===== src/rtl/unary_add_pkg.sv =====
// Shared types and constants for the unary adder controller.
// Holds the FSM state enum and the adder read/write phase encoding.
package unary_add_pkg;
    typedef enum logic [1:0] {IDLE, LOAD, DRAIN, DONE} state_t;
    localparam int UNARY_W = 8;
    localparam logic RW_READ = 1'b0;
    localparam logic RW_WRITE = 1'b1;
endpackage


===== src/rtl/unary_add_ctrl_stream_gen.sv =====
// Down-counter that emits one registered unary pulse per count.
// empty means no pulses remain after the one currently shown.
module unary_stream_gen #(
    parameter int WIDTH = 8
) (
    input  logic             clk,
    input  logic             rst_n,
    input  logic             load,
    input  logic             step,
    input  logic [WIDTH-1:0] val,
    output logic             pulse,
    output logic             empty
);
    logic [WIDTH-1:0] cnt;

    assign empty = (cnt == '0);

    always_ff @(posedge clk or negedge rst_n) begin
        if (!rst_n) begin
            cnt   <= '0;
            pulse <= 1'b0;
        end else if (load) begin
            pulse <= (val != '0);
            cnt   <= (val != '0) ? val - WIDTH'(1) : '0;
        end else if (step) begin
            pulse <= (cnt != '0);
            if (cnt != '0)
                cnt <= cnt - WIDTH'(1);
        end
    end
endmodule


===== src/rtl/unary_add_ctrl.sv =====
// Binary front/back end for the unary accumulator stage.
// Define UNARY_ADD_CTRL_SAT_EN to saturate res_sum on overflow.
module unary_add_ctrl
    import unary_add_pkg::*;
#(
    parameter int WIDTH = UNARY_W
) (
    input  logic             clk,
    input  logic             rst_n,
    input  logic             in_valid,
    output logic             in_ready,
    input  logic [WIDTH-1:0] op_a,
    input  logic [WIDTH-1:0] op_b,
    output logic             add_a,
    output logic             add_b,
    output logic             add_en,
    output logic             add_rw,
    input  logic             add_dout,
    input  logic             add_c,
    output logic             res_valid,
    input  logic             res_ready,
    output logic [WIDTH-1:0] res_sum,
    output logic             res_ovf
);
    state_t           state;
    state_t           state_nxt;
    logic             first;
    logic             ovf;
    logic [WIDTH-1:0] acc;
    logic [WIDTH-1:0] sum_out;
    logic             accept;
    logic             step;
    logic             a_empty;
    logic             b_empty;

    assign accept = (state == IDLE) && in_valid && in_ready;
    assign step   = (state == LOAD);

`ifdef UNARY_ADD_CTRL_SAT_EN
    assign sum_out = ovf ? '1 : acc;
`else
    assign sum_out = acc;
`endif

    unary_stream_gen #(.WIDTH(WIDTH)) u_gen_a (
        .clk   (clk),
        .rst_n (rst_n),
        .load  (accept),
        .step  (step),
        .val   (op_a),
        .pulse (add_a),
        .empty (a_empty)
    );

    unary_stream_gen #(.WIDTH(WIDTH)) u_gen_b (
        .clk   (clk),
        .rst_n (rst_n),
        .load  (accept),
        .step  (step),
        .val   (op_b),
        .pulse (add_b),
        .empty (b_empty)
    );

    always_comb begin
        state_nxt = state;
        unique case (state)
            IDLE: begin
                if (accept)
                    state_nxt = (op_a != '0 || op_b != '0) ? LOAD : DRAIN;
            end
            LOAD: begin
                if (a_empty && b_empty)
                    state_nxt = DRAIN;
            end
            // dout lags by one, so the first drain cycle carries no data
            DRAIN: begin
                if (!first && !add_dout)
                    state_nxt = DONE;
            end
            DONE: begin
                if (res_ready)
                    state_nxt = IDLE;
            end
            default: state_nxt = IDLE;
        endcase
    end

    always_ff @(posedge clk or negedge rst_n) begin
        if (!rst_n) begin
            state     <= IDLE;
            first     <= 1'b0;
            ovf       <= 1'b0;
            acc       <= '0;
            in_ready  <= 1'b1;
            add_en    <= 1'b0;
            add_rw    <= RW_READ;
            res_valid <= 1'b0;
            res_sum   <= '0;
            res_ovf   <= 1'b0;
        end else begin
            state     <= state_nxt;
            first     <= (state_nxt != state);
            in_ready  <= (state_nxt == IDLE);
            add_en    <= (state_nxt == LOAD) || (state_nxt == DRAIN);
            add_rw    <= (state_nxt == DRAIN) ? RW_WRITE : RW_READ;
            res_valid <= (state_nxt == DONE);
            if (accept) begin
                acc <= '0;
                ovf <= 1'b0;
            end
            if (state == LOAD && !first)
                ovf <= ovf | add_c;
            if (state == DRAIN) begin
                if (first)
                    ovf <= ovf | add_c;
                else if (add_dout)
                    acc <= acc + WIDTH'(1);
            end
            if (state == DRAIN && state_nxt == DONE) begin
                res_sum <= sum_out;
                res_ovf <= ovf;
            end
        end
    end
endmodule


===== config.mk =====
export PLATFORM = ihp-sg13g2
export DESIGN_NAME = unary_add_ctrl
export DESIGN_NICKNAME = d
export VERILOG_FILES = /design/src/rtl/unary_add_pkg.sv /design/src/rtl/unary_add_ctrl_stream_gen.sv /design/src/rtl/unary_add_ctrl.sv
export SDC_FILE = /design/constraint.sdc
export NUM_CORES = 1
export LEC_CHECK = 0
export ABC_AREA = 1
export ABC_CLOCK_PERIOD_IN_PS = 2350
export BUFFER_PORTS_ARGS = -buffer_cell sg13g2_buf_2
export CAP_MARGIN = 0
export CORE_AREA = 35 35 118 121
export CTS_BUF_LIST = sg13g2_buf_8
export CTS_CLUSTER_DIAMETER = 150
export DETAILED_ROUTE_END_ITERATION = 7
export DIE_AREA = 0 0 153 156
export GPL_ROUTABILITY_DRIVEN = 0
export PLACE_DENSITY = 0.84
export SLEW_MARGIN = 20
export SYNTH_ARGS = -nofsm -noshare
export SYNTH_HDL_FRONTEND = slang
export SYNTH_SLANG_ARGS = --single-unit

===== constraint.sdc =====
create_clock -name clk -period 2.35 [get_ports clk]
set_input_delay 0.235 -clock clk [delete_from_list [all_inputs] [get_ports clk]]
set_output_delay 0.235 -clock clk [all_outputs]
set_load 0.03 [all_outputs]

==> flow_summary_export.csv, run 1 <==
group,metric,value,unit
die,n_tap_cell,0,
logic_synthesis,netlist.area_leader.share,50.72,%
cts,htree_levels,3,
die,die_width,153,um
timing,rsz0062_at_grt,"no",
die,core,6866,um^2
worst_setup_path,critPathMaxFanout,6,
route,ant_nets,0,
worst_setup_path,cp-end-kind,"register",
logic_synthesis,synth_top_cell_by_area,"dfrbpq_1",
logic_synthesis,synth_mux_area_share,0.8738,%
worst_setup_path,required,2.39,ns
final_layout,fin_util,69.27,%
timing,slew_violations,0,
outcome,status,"completed",
final_layout,insertedDiodeCount,0,
worst_setup_path,r2r_end,"u_gen_b.cnt[2]",
logic_synthesis,yosysSeqAreaShare,50.72,%
logic_synthesis,ys.flop_type,"dfrbpq_1",
final_layout,multiInputGateArea,1735,um^2
die,dieArea,23870,um^2
route,routedWlPerCell,23.23,um
worst_setup_path,crit_buf_inv,1,
logic_synthesis,syn_nets,307,
die,ios,37,
timing,finalSetupViolations,0,
final_layout,fin_nets,360,
cts,cts.hold.buffers_added,0,
timing,fin_skew,0.004420,ns
cts,cts_sinks,43,
cts,clock_latency,0.17,ns
final_layout,fillers,342,
logic_synthesis,ys_seq_elements,43,
timing,fin_crit_sh,59.89,%
worst_setup_path,cpMostUsedCell,"nand2_1",
logic_synthesis,yosysMostFrequentCell,"inv_1",
logic_synthesis,synth_comb_area_leader,"simple AND/OR/NAND/NOR gates",
power_and_ir_drop,powerDensity,432.5,nW/um^2
cts,numCtsBuffers,9,
power_and_ir_drop,power_leakage,158.0,nW
route,dr.pass1.iters,4,
route,drc,0,
route,vias,2003,
worst_setup_path,cp-startpoint,"u_gen_b.cnt[1]",
cts,cts_tree,"built",
timing,fmax,710.5,MHz
placement,place.detailed.hpwl,6362,um
global_route,globalRouteTotalUtil,4.484,%
logic_synthesis,synth_commonest_cells,"inv_1 (46), dfrbpq_1 (43), nand2_1 (34)",
worst_hold_path,min_path_type,"primary input to async pin",
timing,max_slew.worst_pin.slew,0.2817,ns
die,die_h,156,um
worst_setup_path,cp_cell_sequence,"nor2_2, nand4_1, nor2_1, nand3_1, nand2_1, nand2_1, inv_1, a22oi_1",
power_and_ir_drop,peakVddDrop,5267,uV
worst_setup_path,cp-start-kind,"register",
logic_synthesis,synth_simple_gate_area_share,28.36,%
timing,slew_headroom,88.76,%
route,avgViaCountPerCell,5.874,
logic_synthesis,synth_xor_area_share,0.6991,%
route,drt_iter0_drc,97,
placement,placement.io_buffers,36,
worst_setup_path,reg2reg_depth,8,
worst_setup_path,arrival,1.45,ns
logic_synthesis,synth-compound-area-share,11.83,%
global_route,grt_max_degree,9,
die,start_util,60.49,%
worst_setup_path,r2r_start,"u_gen_b.cnt[1]",
route,wl,7921,um
worst_setup_path,critPathMaxStageDelay,0.20,ns
final_layout,drive_gt1_share,19.94,%
timing,drv_fanout,0,
cts,clk_pin_slew_worst_paths,0.03,ns
timing,period_minus_slack,1.407,ns
cts,ctsRootBufferMaster,"buf_8",
logic_synthesis,yosysUniqueCellTypes,25,
final_layout,area_growth,14.50,%
timing,finalSetupTns,0,ns
logic_synthesis,syn_inst,285,
logic_synthesis,yosys-top-cells-area,"dfrbpq_1 (51%), o21ai_1 (7.0%), inv_1 (6.0%)",
timing,hold_violations,0,
cts,cts_setup_buffers,0,
global_route,grt_pass1_wl,12230,um
global_route,grt_pass1_vias,1960,
global_route,antenna_found_initial,0,
job,maxCapViolations,0,
logic_synthesis,netlist_area,4153,um^2
worst_setup_path,critPathTopFamily,"simple AND/OR/NAND/NOR gates",
final_layout,ff_latch_area,2107,um^2
worst_setup_path,path_class,"register to register",
logic_synthesis,synth.avg_cell_area,14.57,um^2
die,rows,22,
cts,cts_buffer_depth,2,
worst_setup_path,rrSetupSlack,0.94,ns
cts,cts_resized,0,
worst_setup_path,cp_slowest_cell,"dfrbpq_1",
logic_synthesis,ys.warnings.count,1,
global_route,overflow,0,
==> layer usage <==
layer	vias up	wire length, um	GRT usage (%)
Metal1	1071	-	-
Metal2	894	4360	11.40
Metal3	36	3413	7.018
Metal4	2	142	0
Metal5	-	4	0
==> sequential cells by signal, summed over array words and instances, names as in the netlist <==
name           count
first              1
u_gen_b.cnt        8
res_sum            8
ovf                1
res_ovf            1
add_en             1
u_gen_a.cnt        8
acc                8
u_gen_b.pulse      1
state              2
in_ready           1
res_valid          1
add_rw             1
u_gen_a.pulse      1
==> metrics by stage <==
stage	hold slack (ns)	cell area, um^2	setup slack [ns]	power (mW)	instances
floorplan	0.2715	4153	1.156	1.484	285
global placement	0.2762	4516	0.9416	1.567	327
detailed placement	0.2802	4516	0.8889	1.577	327
CTS	0.2211	4756	0.9909	2.058	341
global route	0.2151	4756	0.8101	2.141	341
finish	0.2313	4756	0.9425	2.057	341
==> layout by cell type, fill, tap and decap left out, drive strengths merged, types with 4 or more instances in the layout <==
cell	instances
buf	57
nand3	23
nand2	43
a22oi	9
o21ai	32
nand2b	12
dfrbpq	43
nor2b	4
a21oi	10
nor3	9
nor2	33
inv	52
==> where the power goes <==
group	switching, mW	internal, mW	total, mW
clock network	0.190	0.288	0.478
registers	0.0525	1.19	1.24
logic	0.197	0.145	0.342
==> layout make-up <==
cell class              instances  share of cell area, %
flip-flops and latches         43                  44.30
multi-input cells             189                  36.47
repair buffers                 48                  8.699
inverters                      47                  5.494
clock buffers                   9                  4.464
clock inverters                 5                 0.5723
==> kinds of logic (layout without fill, tap and decap cells) <==
logic type             Yosys count  after routing
flip-flops                      43             43
multiplexers                     2              2
buffers and inverters           53            109
AO/OA/AOI/OAI                   52             52
AND/OR/NAND/NOR                133            133
XOR/XNOR                         2              2
==> worst max-delay path by stage <==
stage,to,slack (ns),cells past startpoint
finish,u_gen_b.cnt[2],0.94,8
global route,u_gen_b.cnt[2],0.81,8
CTS,u_gen_b.cnt[2],0.99,8
detailed placement,add_en,0.89,10
global placement,u_gen_b.cnt[4],0.94,11
floorplan,first,1.16,11
(Power assumes the default switching activity.)
==> inputs of run 2 (changes only) <==
--- a/config.mk
+++ b/config.mk
@@ -5,17 +5,17 @@
 export SDC_FILE = /design/constraint.sdc
 export NUM_CORES = 1
 export LEC_CHECK = 0
-export ABC_AREA = 1
-export ABC_CLOCK_PERIOD_IN_PS = 2350
+export ABC_AREA = 0
+export ABC_CLOCK_PERIOD_IN_PS = 1300
 export BUFFER_PORTS_ARGS = -buffer_cell sg13g2_buf_2
 export CAP_MARGIN = 0
-export CORE_AREA = 35 35 118 121
+export CORE_AREA = 35 35 122 125
 export CTS_BUF_LIST = sg13g2_buf_8
 export CTS_CLUSTER_DIAMETER = 150
 export DETAILED_ROUTE_END_ITERATION = 7
-export DIE_AREA = 0 0 153 156
+export DIE_AREA = 0 0 157 160
 export GPL_ROUTABILITY_DRIVEN = 0
-export PLACE_DENSITY = 0.84
+export PLACE_DENSITY = 0.79
 export SLEW_MARGIN = 20
 export SYNTH_ARGS = -nofsm -noshare
 export SYNTH_HDL_FRONTEND = slang
==> constraint.sdc (replaced) <==
create_clock -name clk -period 1.3 [get_ports clk]
set_input_delay 0.13 -clock clk [delete_from_list [all_inputs] [get_ports clk]]
set_output_delay 0.13 -clock clk [all_outputs]
set_load 0.03 [all_outputs]
==> run 2 against run 1 <==
Clock skew down 0.0020 ns. Combinational power up 52%. Critical path type unchanged. Largest power group unchanged. Via count up 2.1%. Highest routed layer unchanged.
==> flow_summary_export.csv, run 2 <==
group,metric,value,unit
timing,finalSetupTns,0,ns
power_and_ir_drop,total_power,3.668,mW
cts,cts_buffer_depth,2,
power_and_ir_drop,powerDensity,725.5,nW/um^2
worst_setup_path,critPathMaxFanout,6,
worst_setup_path,r2r_end,"acc[7]",
route,vias,2046,
timing,max_slew.worst_pin.slew,0.4067,ns
placement,place.detailed.hpwl,6670,um
final_layout,final_common_cell,"dfrbpq_1",
logic_synthesis,netlist.area_leader.share,48.89,%
worst_setup_path,rrSetupSlack,0.09,ns
cts,numCtsBuffers,9,
route,dr.pass1.iters,4,
worst_hold_path,min_path_type,"primary input to register",
route,avgViaCountPerCell,6.200,
worst_setup_path,path_class,"register to register",
logic_synthesis,yosys-top-cells-area,"dfrbpq_1 (49%), mux2_1 (6.3%), o21ai_1 (3.6%)",
worst_setup_path,cp_slowest_cell,"nand4_1",
timing,drv_fanout,0,
timing,setup_slack,0.09355,ns
die,ios,37,
final_layout,final_area,5055,um^2
logic_synthesis,netlist_area,4309,um^2
timing,fin_skew,0.002374,ns
cts,htree_levels,3,
route,wl,8283,um
power_and_ir_drop,peakVddDrop,4494,uV
final_layout,fin_nets,349,
logic_synthesis,ys_seq_elements,43,
job,maxCapViolations,0,
power_and_ir_drop,power_leakage,186.7,nW
worst_setup_path,r2r_start,"state[0]",
logic_synthesis,syn_inst,258,
logic_synthesis,syn_nets,280,
worst_setup_path,cp_cell_sequence,"nand2b_2, nor4_2, nand4_1, nor3_2, mux2_1",
logic_synthesis,synth_top_cell_by_area,"dfrbpq_1",
die,start_util,57.05,%
outcome,status,"completed",
worst_setup_path,arrival,1.26,ns
cts,cts_sinks,43,
final_layout,drive_gt1_share,17.58,%
route,routedWlPerCell,25.10,um
die,rows,23,
placement,dpl_worst_slack,0.04024,ns
worst_setup_path,cp-startpoint,"state[0]",
final_layout,area_growth,17.31,%
timing,fmax,828.9,MHz
cts,clock_latency,0.17,ns
global_route,grt_max_degree,9,
logic_synthesis,ys.warnings.count,1,
logic_synthesis,synth_commonest_cells,"dfrbpq_1 (43), nor2_1 (21), nand2_1 (18)",
cts,cts.hold.buffers_added,0,
global_route,globalRouteTotalUtil,4.406,%
cts,cts_tree,"built",
logic_synthesis,yosysUniqueCellTypes,31,
route,ant_nets,0,
worst_setup_path,cp-start-kind,"register",
die,die_h,160,um
worst_setup_path,crit_buf_inv,0,
worst_setup_path,required,1.35,ns
logic_synthesis,yosysSeqAreaShare,48.89,%
cts,cts_setup_buffers,0,
cts,ctsRootBufferMaster,"buf_8",
timing,hold_violations,0,
timing,rsz0062_at_grt,"no",
logic_synthesis,synth.avg_cell_area,16.70,um^2
logic_synthesis,ys.flop_type,"dfrbpq_1",
worst_setup_path,critPathTopFamily,"simple AND/OR/NAND/NOR gates",
logic_synthesis,yosysMostFrequentCell,"dfrbpq_1",
placement,placement.io_buffers,36,
cts,cts_resized,0,
timing,finalSetupViolations,0,
worst_setup_path,cp.depth,5,
placement,placed_area,4794,um^2
timing,fin_crit_sh,92.80,%
timing,slew_violations,0,
die,n_tap_cell,0,
die,core,7553,um^2
global_route,antenna_found_initial,0,
die,dieArea,25120,um^2
worst_setup_path,reg2reg_depth,5,
final_layout,insertedDiodeCount,0,
worst_setup_path,crit_path_end,"acc[7]",
worst_setup_path,cp-end-kind,"register",
global_route,grt_pass1_wl,12650,um
die,die_width,157,um
route,drt_iter0_drc,105,
global_route,overflow,0,
route,drc,0,
timing,slew_headroom,83.78,%
cts,clk_pin_slew_worst_paths,0.03,ns
final_layout,final_cell_mix,"dfrbpq_1 (43), buf_2 (40), buf_1 (24)",
worst_setup_path,critPathMaxStageDelay,0.27,ns
global_route,grt_pass1_vias,1987,
timing,period_minus_slack,1.206,ns
[run 2: changes by cell type after synthesis, sizes merged, moves of 5 or more]
| cell | before | now |
|---|---|---|
| xor2 | 0 | 5 |
| o21ai | 32 | 17 |
| inv | 47 | 15 |
| nand3 | 23 | 11 |
| xnor2 | 2 | 7 |
| nor4 | 0 | 12 |
| nand3b | 3 | 8 |
| nand2 | 43 | 18 |
| nor3 | 9 | 14 |
| or2 | 0 | 11 |
| nor2 | 33 | 22 |
| mux2 | 2 | 15 |
[run 2: metal layers]
metal   up-vias  track usage [%]  routed length (um)
Metal1     1079                -                   -
Metal2      923            11.09                4520
Metal3       42            6.904                3525
Metal4        2                0                 212
Metal5        -                0                  25
[run 2: report_power, final]
part / internal [mW] / total (mW) / switching [mW]
combinational: 0.272 / 0.521 / 0.249
sequential: 2.10 / 2.29 / 0.187
clock: 0.520 / 0.856 / 0.336
[run 2: cell type report]
cell class                      count  area, um^2
Clock buffer                        9       212.3
Clock inverter                      5       27.22
Fill cell                         361        2498
Inverter                           15       81.65
Multi-Input combinational cell    194        2090
Sequential cell                    43        2107
Timing Repair Buffer               64       537.1
[run 2: metrics by stage]
stage,util [%],hold WS [ns],std cells
6_report,66.92,0.1401,330
2_1_floorplan,-,0.2115,258
3_5_place_dp,63.46,0.3104,316
4_1_cts,66.63,0.1293,330
3_3_place_gp,63.46,0.2858,316
5_1_grt,66.92,0.1407,330
[run 2: logic make-up (layout without fill, tap and decap cells)]
family,Yosys count,count (layout),share of synthesized area (%)
AOI/OAI and AO/OA,40,40,9.006
xor gates and xnor gates,12,12,4.042
buffers and inverters,21,93,3.116
DFF,43,43,48.89
muxes,15,15,6.316
and+or+nand+nor,127,127,28.63
[run 2: worst min path at each step]
stage          startpoint              to  slack (ns)  cells past startpoint
6_report          op_a[7]  u_gen_a.cnt[7]        0.14                      3
5_1_grt           op_a[0]  u_gen_a.cnt[0]        0.14                      2
4_1_cts           op_a[7]  u_gen_a.cnt[7]        0.13                      3
3_3_place_gp          ovf             ovf        0.29                      2
3_5_place_dp          ovf             ovf        0.31                      2
2_1_floorplan     op_b[0]  u_gen_b.cnt[0]        0.21                      1
[run 2: tightest hold or removal path, delay by kind of cell]
| kind | cells | cell delay (ns) |
|---|---|---|
| AND/OR/NAND/NOR | 1 | 0.04 |
| buffers and inverters | 1 | 0.07 |
| AO/OA/AOI/OAI | 1 | 0.04 |
==> inputs of run 3 (changes only) <==
--- a/config.mk
+++ b/config.mk
@@ -9,13 +9,15 @@
 export ABC_CLOCK_PERIOD_IN_PS = 1300
 export BUFFER_PORTS_ARGS = -buffer_cell sg13g2_buf_2
 export CAP_MARGIN = 0
-export CORE_AREA = 35 35 122 125
+export CELL_PAD_IN_SITES_DETAIL_PLACEMENT = 1
+export CELL_PAD_IN_SITES_GLOBAL_PLACEMENT = 2
+export CORE_AREA = 25 25 132 135
 export CTS_BUF_LIST = sg13g2_buf_8
 export CTS_CLUSTER_DIAMETER = 150
 export DETAILED_ROUTE_END_ITERATION = 7
 export DIE_AREA = 0 0 157 160
 export GPL_ROUTABILITY_DRIVEN = 0
-export PLACE_DENSITY = 0.79
+export PLACE_DENSITY = 0.78
 export SLEW_MARGIN = 20
 export SYNTH_ARGS = -nofsm -noshare
 export SYNTH_HDL_FRONTEND = slang
==> run 3 against run 2 <==
Global-route usage is 0.54 points higher. Cell count rose by 2.7%. Largest power group unchanged. Critical endpoint is now u_gen_a.cnt[6]. Via count shrank 0.68%. Routed wire length up 4.7%.
==> flow_summary_export.csv, run 3 (synthesis gave the netlist of run 2 again) <==
group,metric,value,unit
outcome,status,"completed",
global_route,grt_util_metal3,7.488,%
cts,htree_levels,3,
final_layout,area_growth,19.54,%
timing,fin_skew,0.002854,ns
global_route,grt_pass1_vias,2175,
die,die_h,160,um
worst_setup_path,critPathMaxFanout,7,
global_route,gr-usage-metal2,12.74,%
worst_setup_path,cp-startpoint,"state[1]",
placement,place.detailed.hpwl,6954,um
die,die_width,157,um
die,dieArea,25120,um^2
final_layout,final_cell_mix,"dfrbpq_1 (43), buf_2 (42), buf_1 (30)",
timing,fmax,826.4,MHz
route,wl,8670,um
final_layout,final_cells,339,
route,drc,0,
timing,slew_violations,0,
global_route,antenna_found_initial,0,
cts,cts_buffer_depth,2,
power_and_ir_drop,peakVddDrop,10740,uV
die,start_util,38.21,%
die,rows,28,
cts,clk_pin_slew_worst_paths,0.03,ns
worst_hold_path,hold_path.startpoint,"op_a[7]",
route,dr.pass1.iters,4,
worst_setup_path,cp-start-kind,"register",
job,maxCapViolations,0,
timing,period_minus_slack,1.210,ns
die,core,11280,um^2
timing,max_slew.worst_pin.slew,0.2455,ns
final_layout,fin_nets,358,
timing,fin_crit_sh,93.08,%
cts,ctsRootBufferMaster,"buf_8",
timing,finalSetupViolations,0,
route,vias,2032,
worst_setup_path,rrSetupSlack,0.09,ns
final_layout,fin_util,45.67,%
cts,clock_latency,0.17,ns
worst_setup_path,required,1.34,ns
placement,dpl_worst_slack,-0.03295,ns
route,routedWlPerCell,25.58,um
route,drt_iter0_drc,91,
die,n_tap_cell,0,
placement,place_inst,323,
global_route,grt_pass1_wl,14110,um
worst_setup_path,r2r_start,"state[1]",
worst_hold_path,worstHoldPathCells,3,
die,ios,37,
final_layout,final_common_cell,"dfrbpq_1",
final_layout,drive_gt1_share,18.29,%
timing,rsz0062_at_grt,"no",
global_route,overflow,0,
global_route,grt_max_degree,9,
placement,placement.io_buffers,36,
timing,setup_slack,0.08993,ns
worst_setup_path,arrival,1.25,ns
cts,cts.hold.buffers_added,0,
global_route,globalRouteTotalUtil,4.947,%
worst_hold_path,min_path_type,"primary input to register",
route,avgViaCountPerCell,5.994,
global_route,top_usage_layer,"Metal2",
timing,slew_headroom,90.21,%
cts,cts_sinks,43,
power_and_ir_drop,total_power,3.693,mW
timing,hold_violations,0,
worst_setup_path,path_class,"register to register",
global_route,use_metal4,0.07145,%
timing,drv_fanout,0,
final_layout,insertedDiodeCount,0,
route,ant_nets,0,
cts,cts_tree,"built",
power_and_ir_drop,power_leakage,378.8,nW
worst_setup_path,reg2reg_depth,6,
worst_setup_path,cp-end-kind,"register",
cts,numCtsBuffers,9,
power_and_ir_drop,powerDensity,717.0,nW/um^2
==> run 3: cell count changes in the layout (fill, tap and decap cells not counted) <==
cell / delta
buf_1: +6
buf_2: +2
buf_8: +1
nor4_1: -1
nor4_2: +1
==> run 3: critical path: stages (launching register included) <==
cell	delay, ns
dfrbpq_1	0.20
buf_1	0.13
or2_1	0.13
or2_1	0.13
buf_1	0.20
mux2_1	0.20
nor3_1	0.09
==> run 3: cell type report <==
cell class                 count  area [um^2]
clock inverter                 5        27.22
fill                         790         6127
timing repair buffer          73        622.3
inverter                      15        81.65
clock buffer                   9        212.3
sequential                    43         2107
multi-input combinational    194         2101
==> run 3: metal layers <==
| metal | wire length, um | share of wire [%] |
|---|---|---|
| Metal2 | 4770 | 55 |
| Metal3 | 3759 | 43 |
| Metal4 | 139 | 1.6 |
| Metal5 | 0 | 0 |
==> run 3: repair_timing <==
action	CTS	global route
setup buffers	0	2
pin swaps	0	2
resized for setup	2	4
endpoints found under the setup margin	4	11
==> run 3: worst paths after layout <==
kind,to
setup / recovery,u_gen_a.cnt[6]
min in group asynchronous,res_sum[5]
setup reg to reg,u_gen_a.cnt[6]
max in group asynchronous,u_gen_a.cnt[7]
hold reg to reg,ovf
hold / removal,u_gen_a.cnt[7]
==> run 3: through the flow <==
| step | TNS, ns | cell area, um^2 | hold slack, ns |
|---|---|---|---|
| 2_1_floorplan | 0 | 4309 | 0.2115 |
| 3_3_place_gp | -0.1160 | 4855 | 0.2880 |
| 3_5_place_dp | -0.07307 | 4855 | 0.2956 |
| 4_1_cts | 0 | 5117 | 0.1313 |
| 5_1_grt | 0 | 5151 | 0.1400 |
| 6_report | 0 | 5151 | 0.1397 |
==> run 3: report_power, final <==
part           switching [mW]  internal (mW)
Clock                   0.346          0.520
Combinational           0.283          0.292
Sequential              0.148           2.10
Total                   0.778           2.92
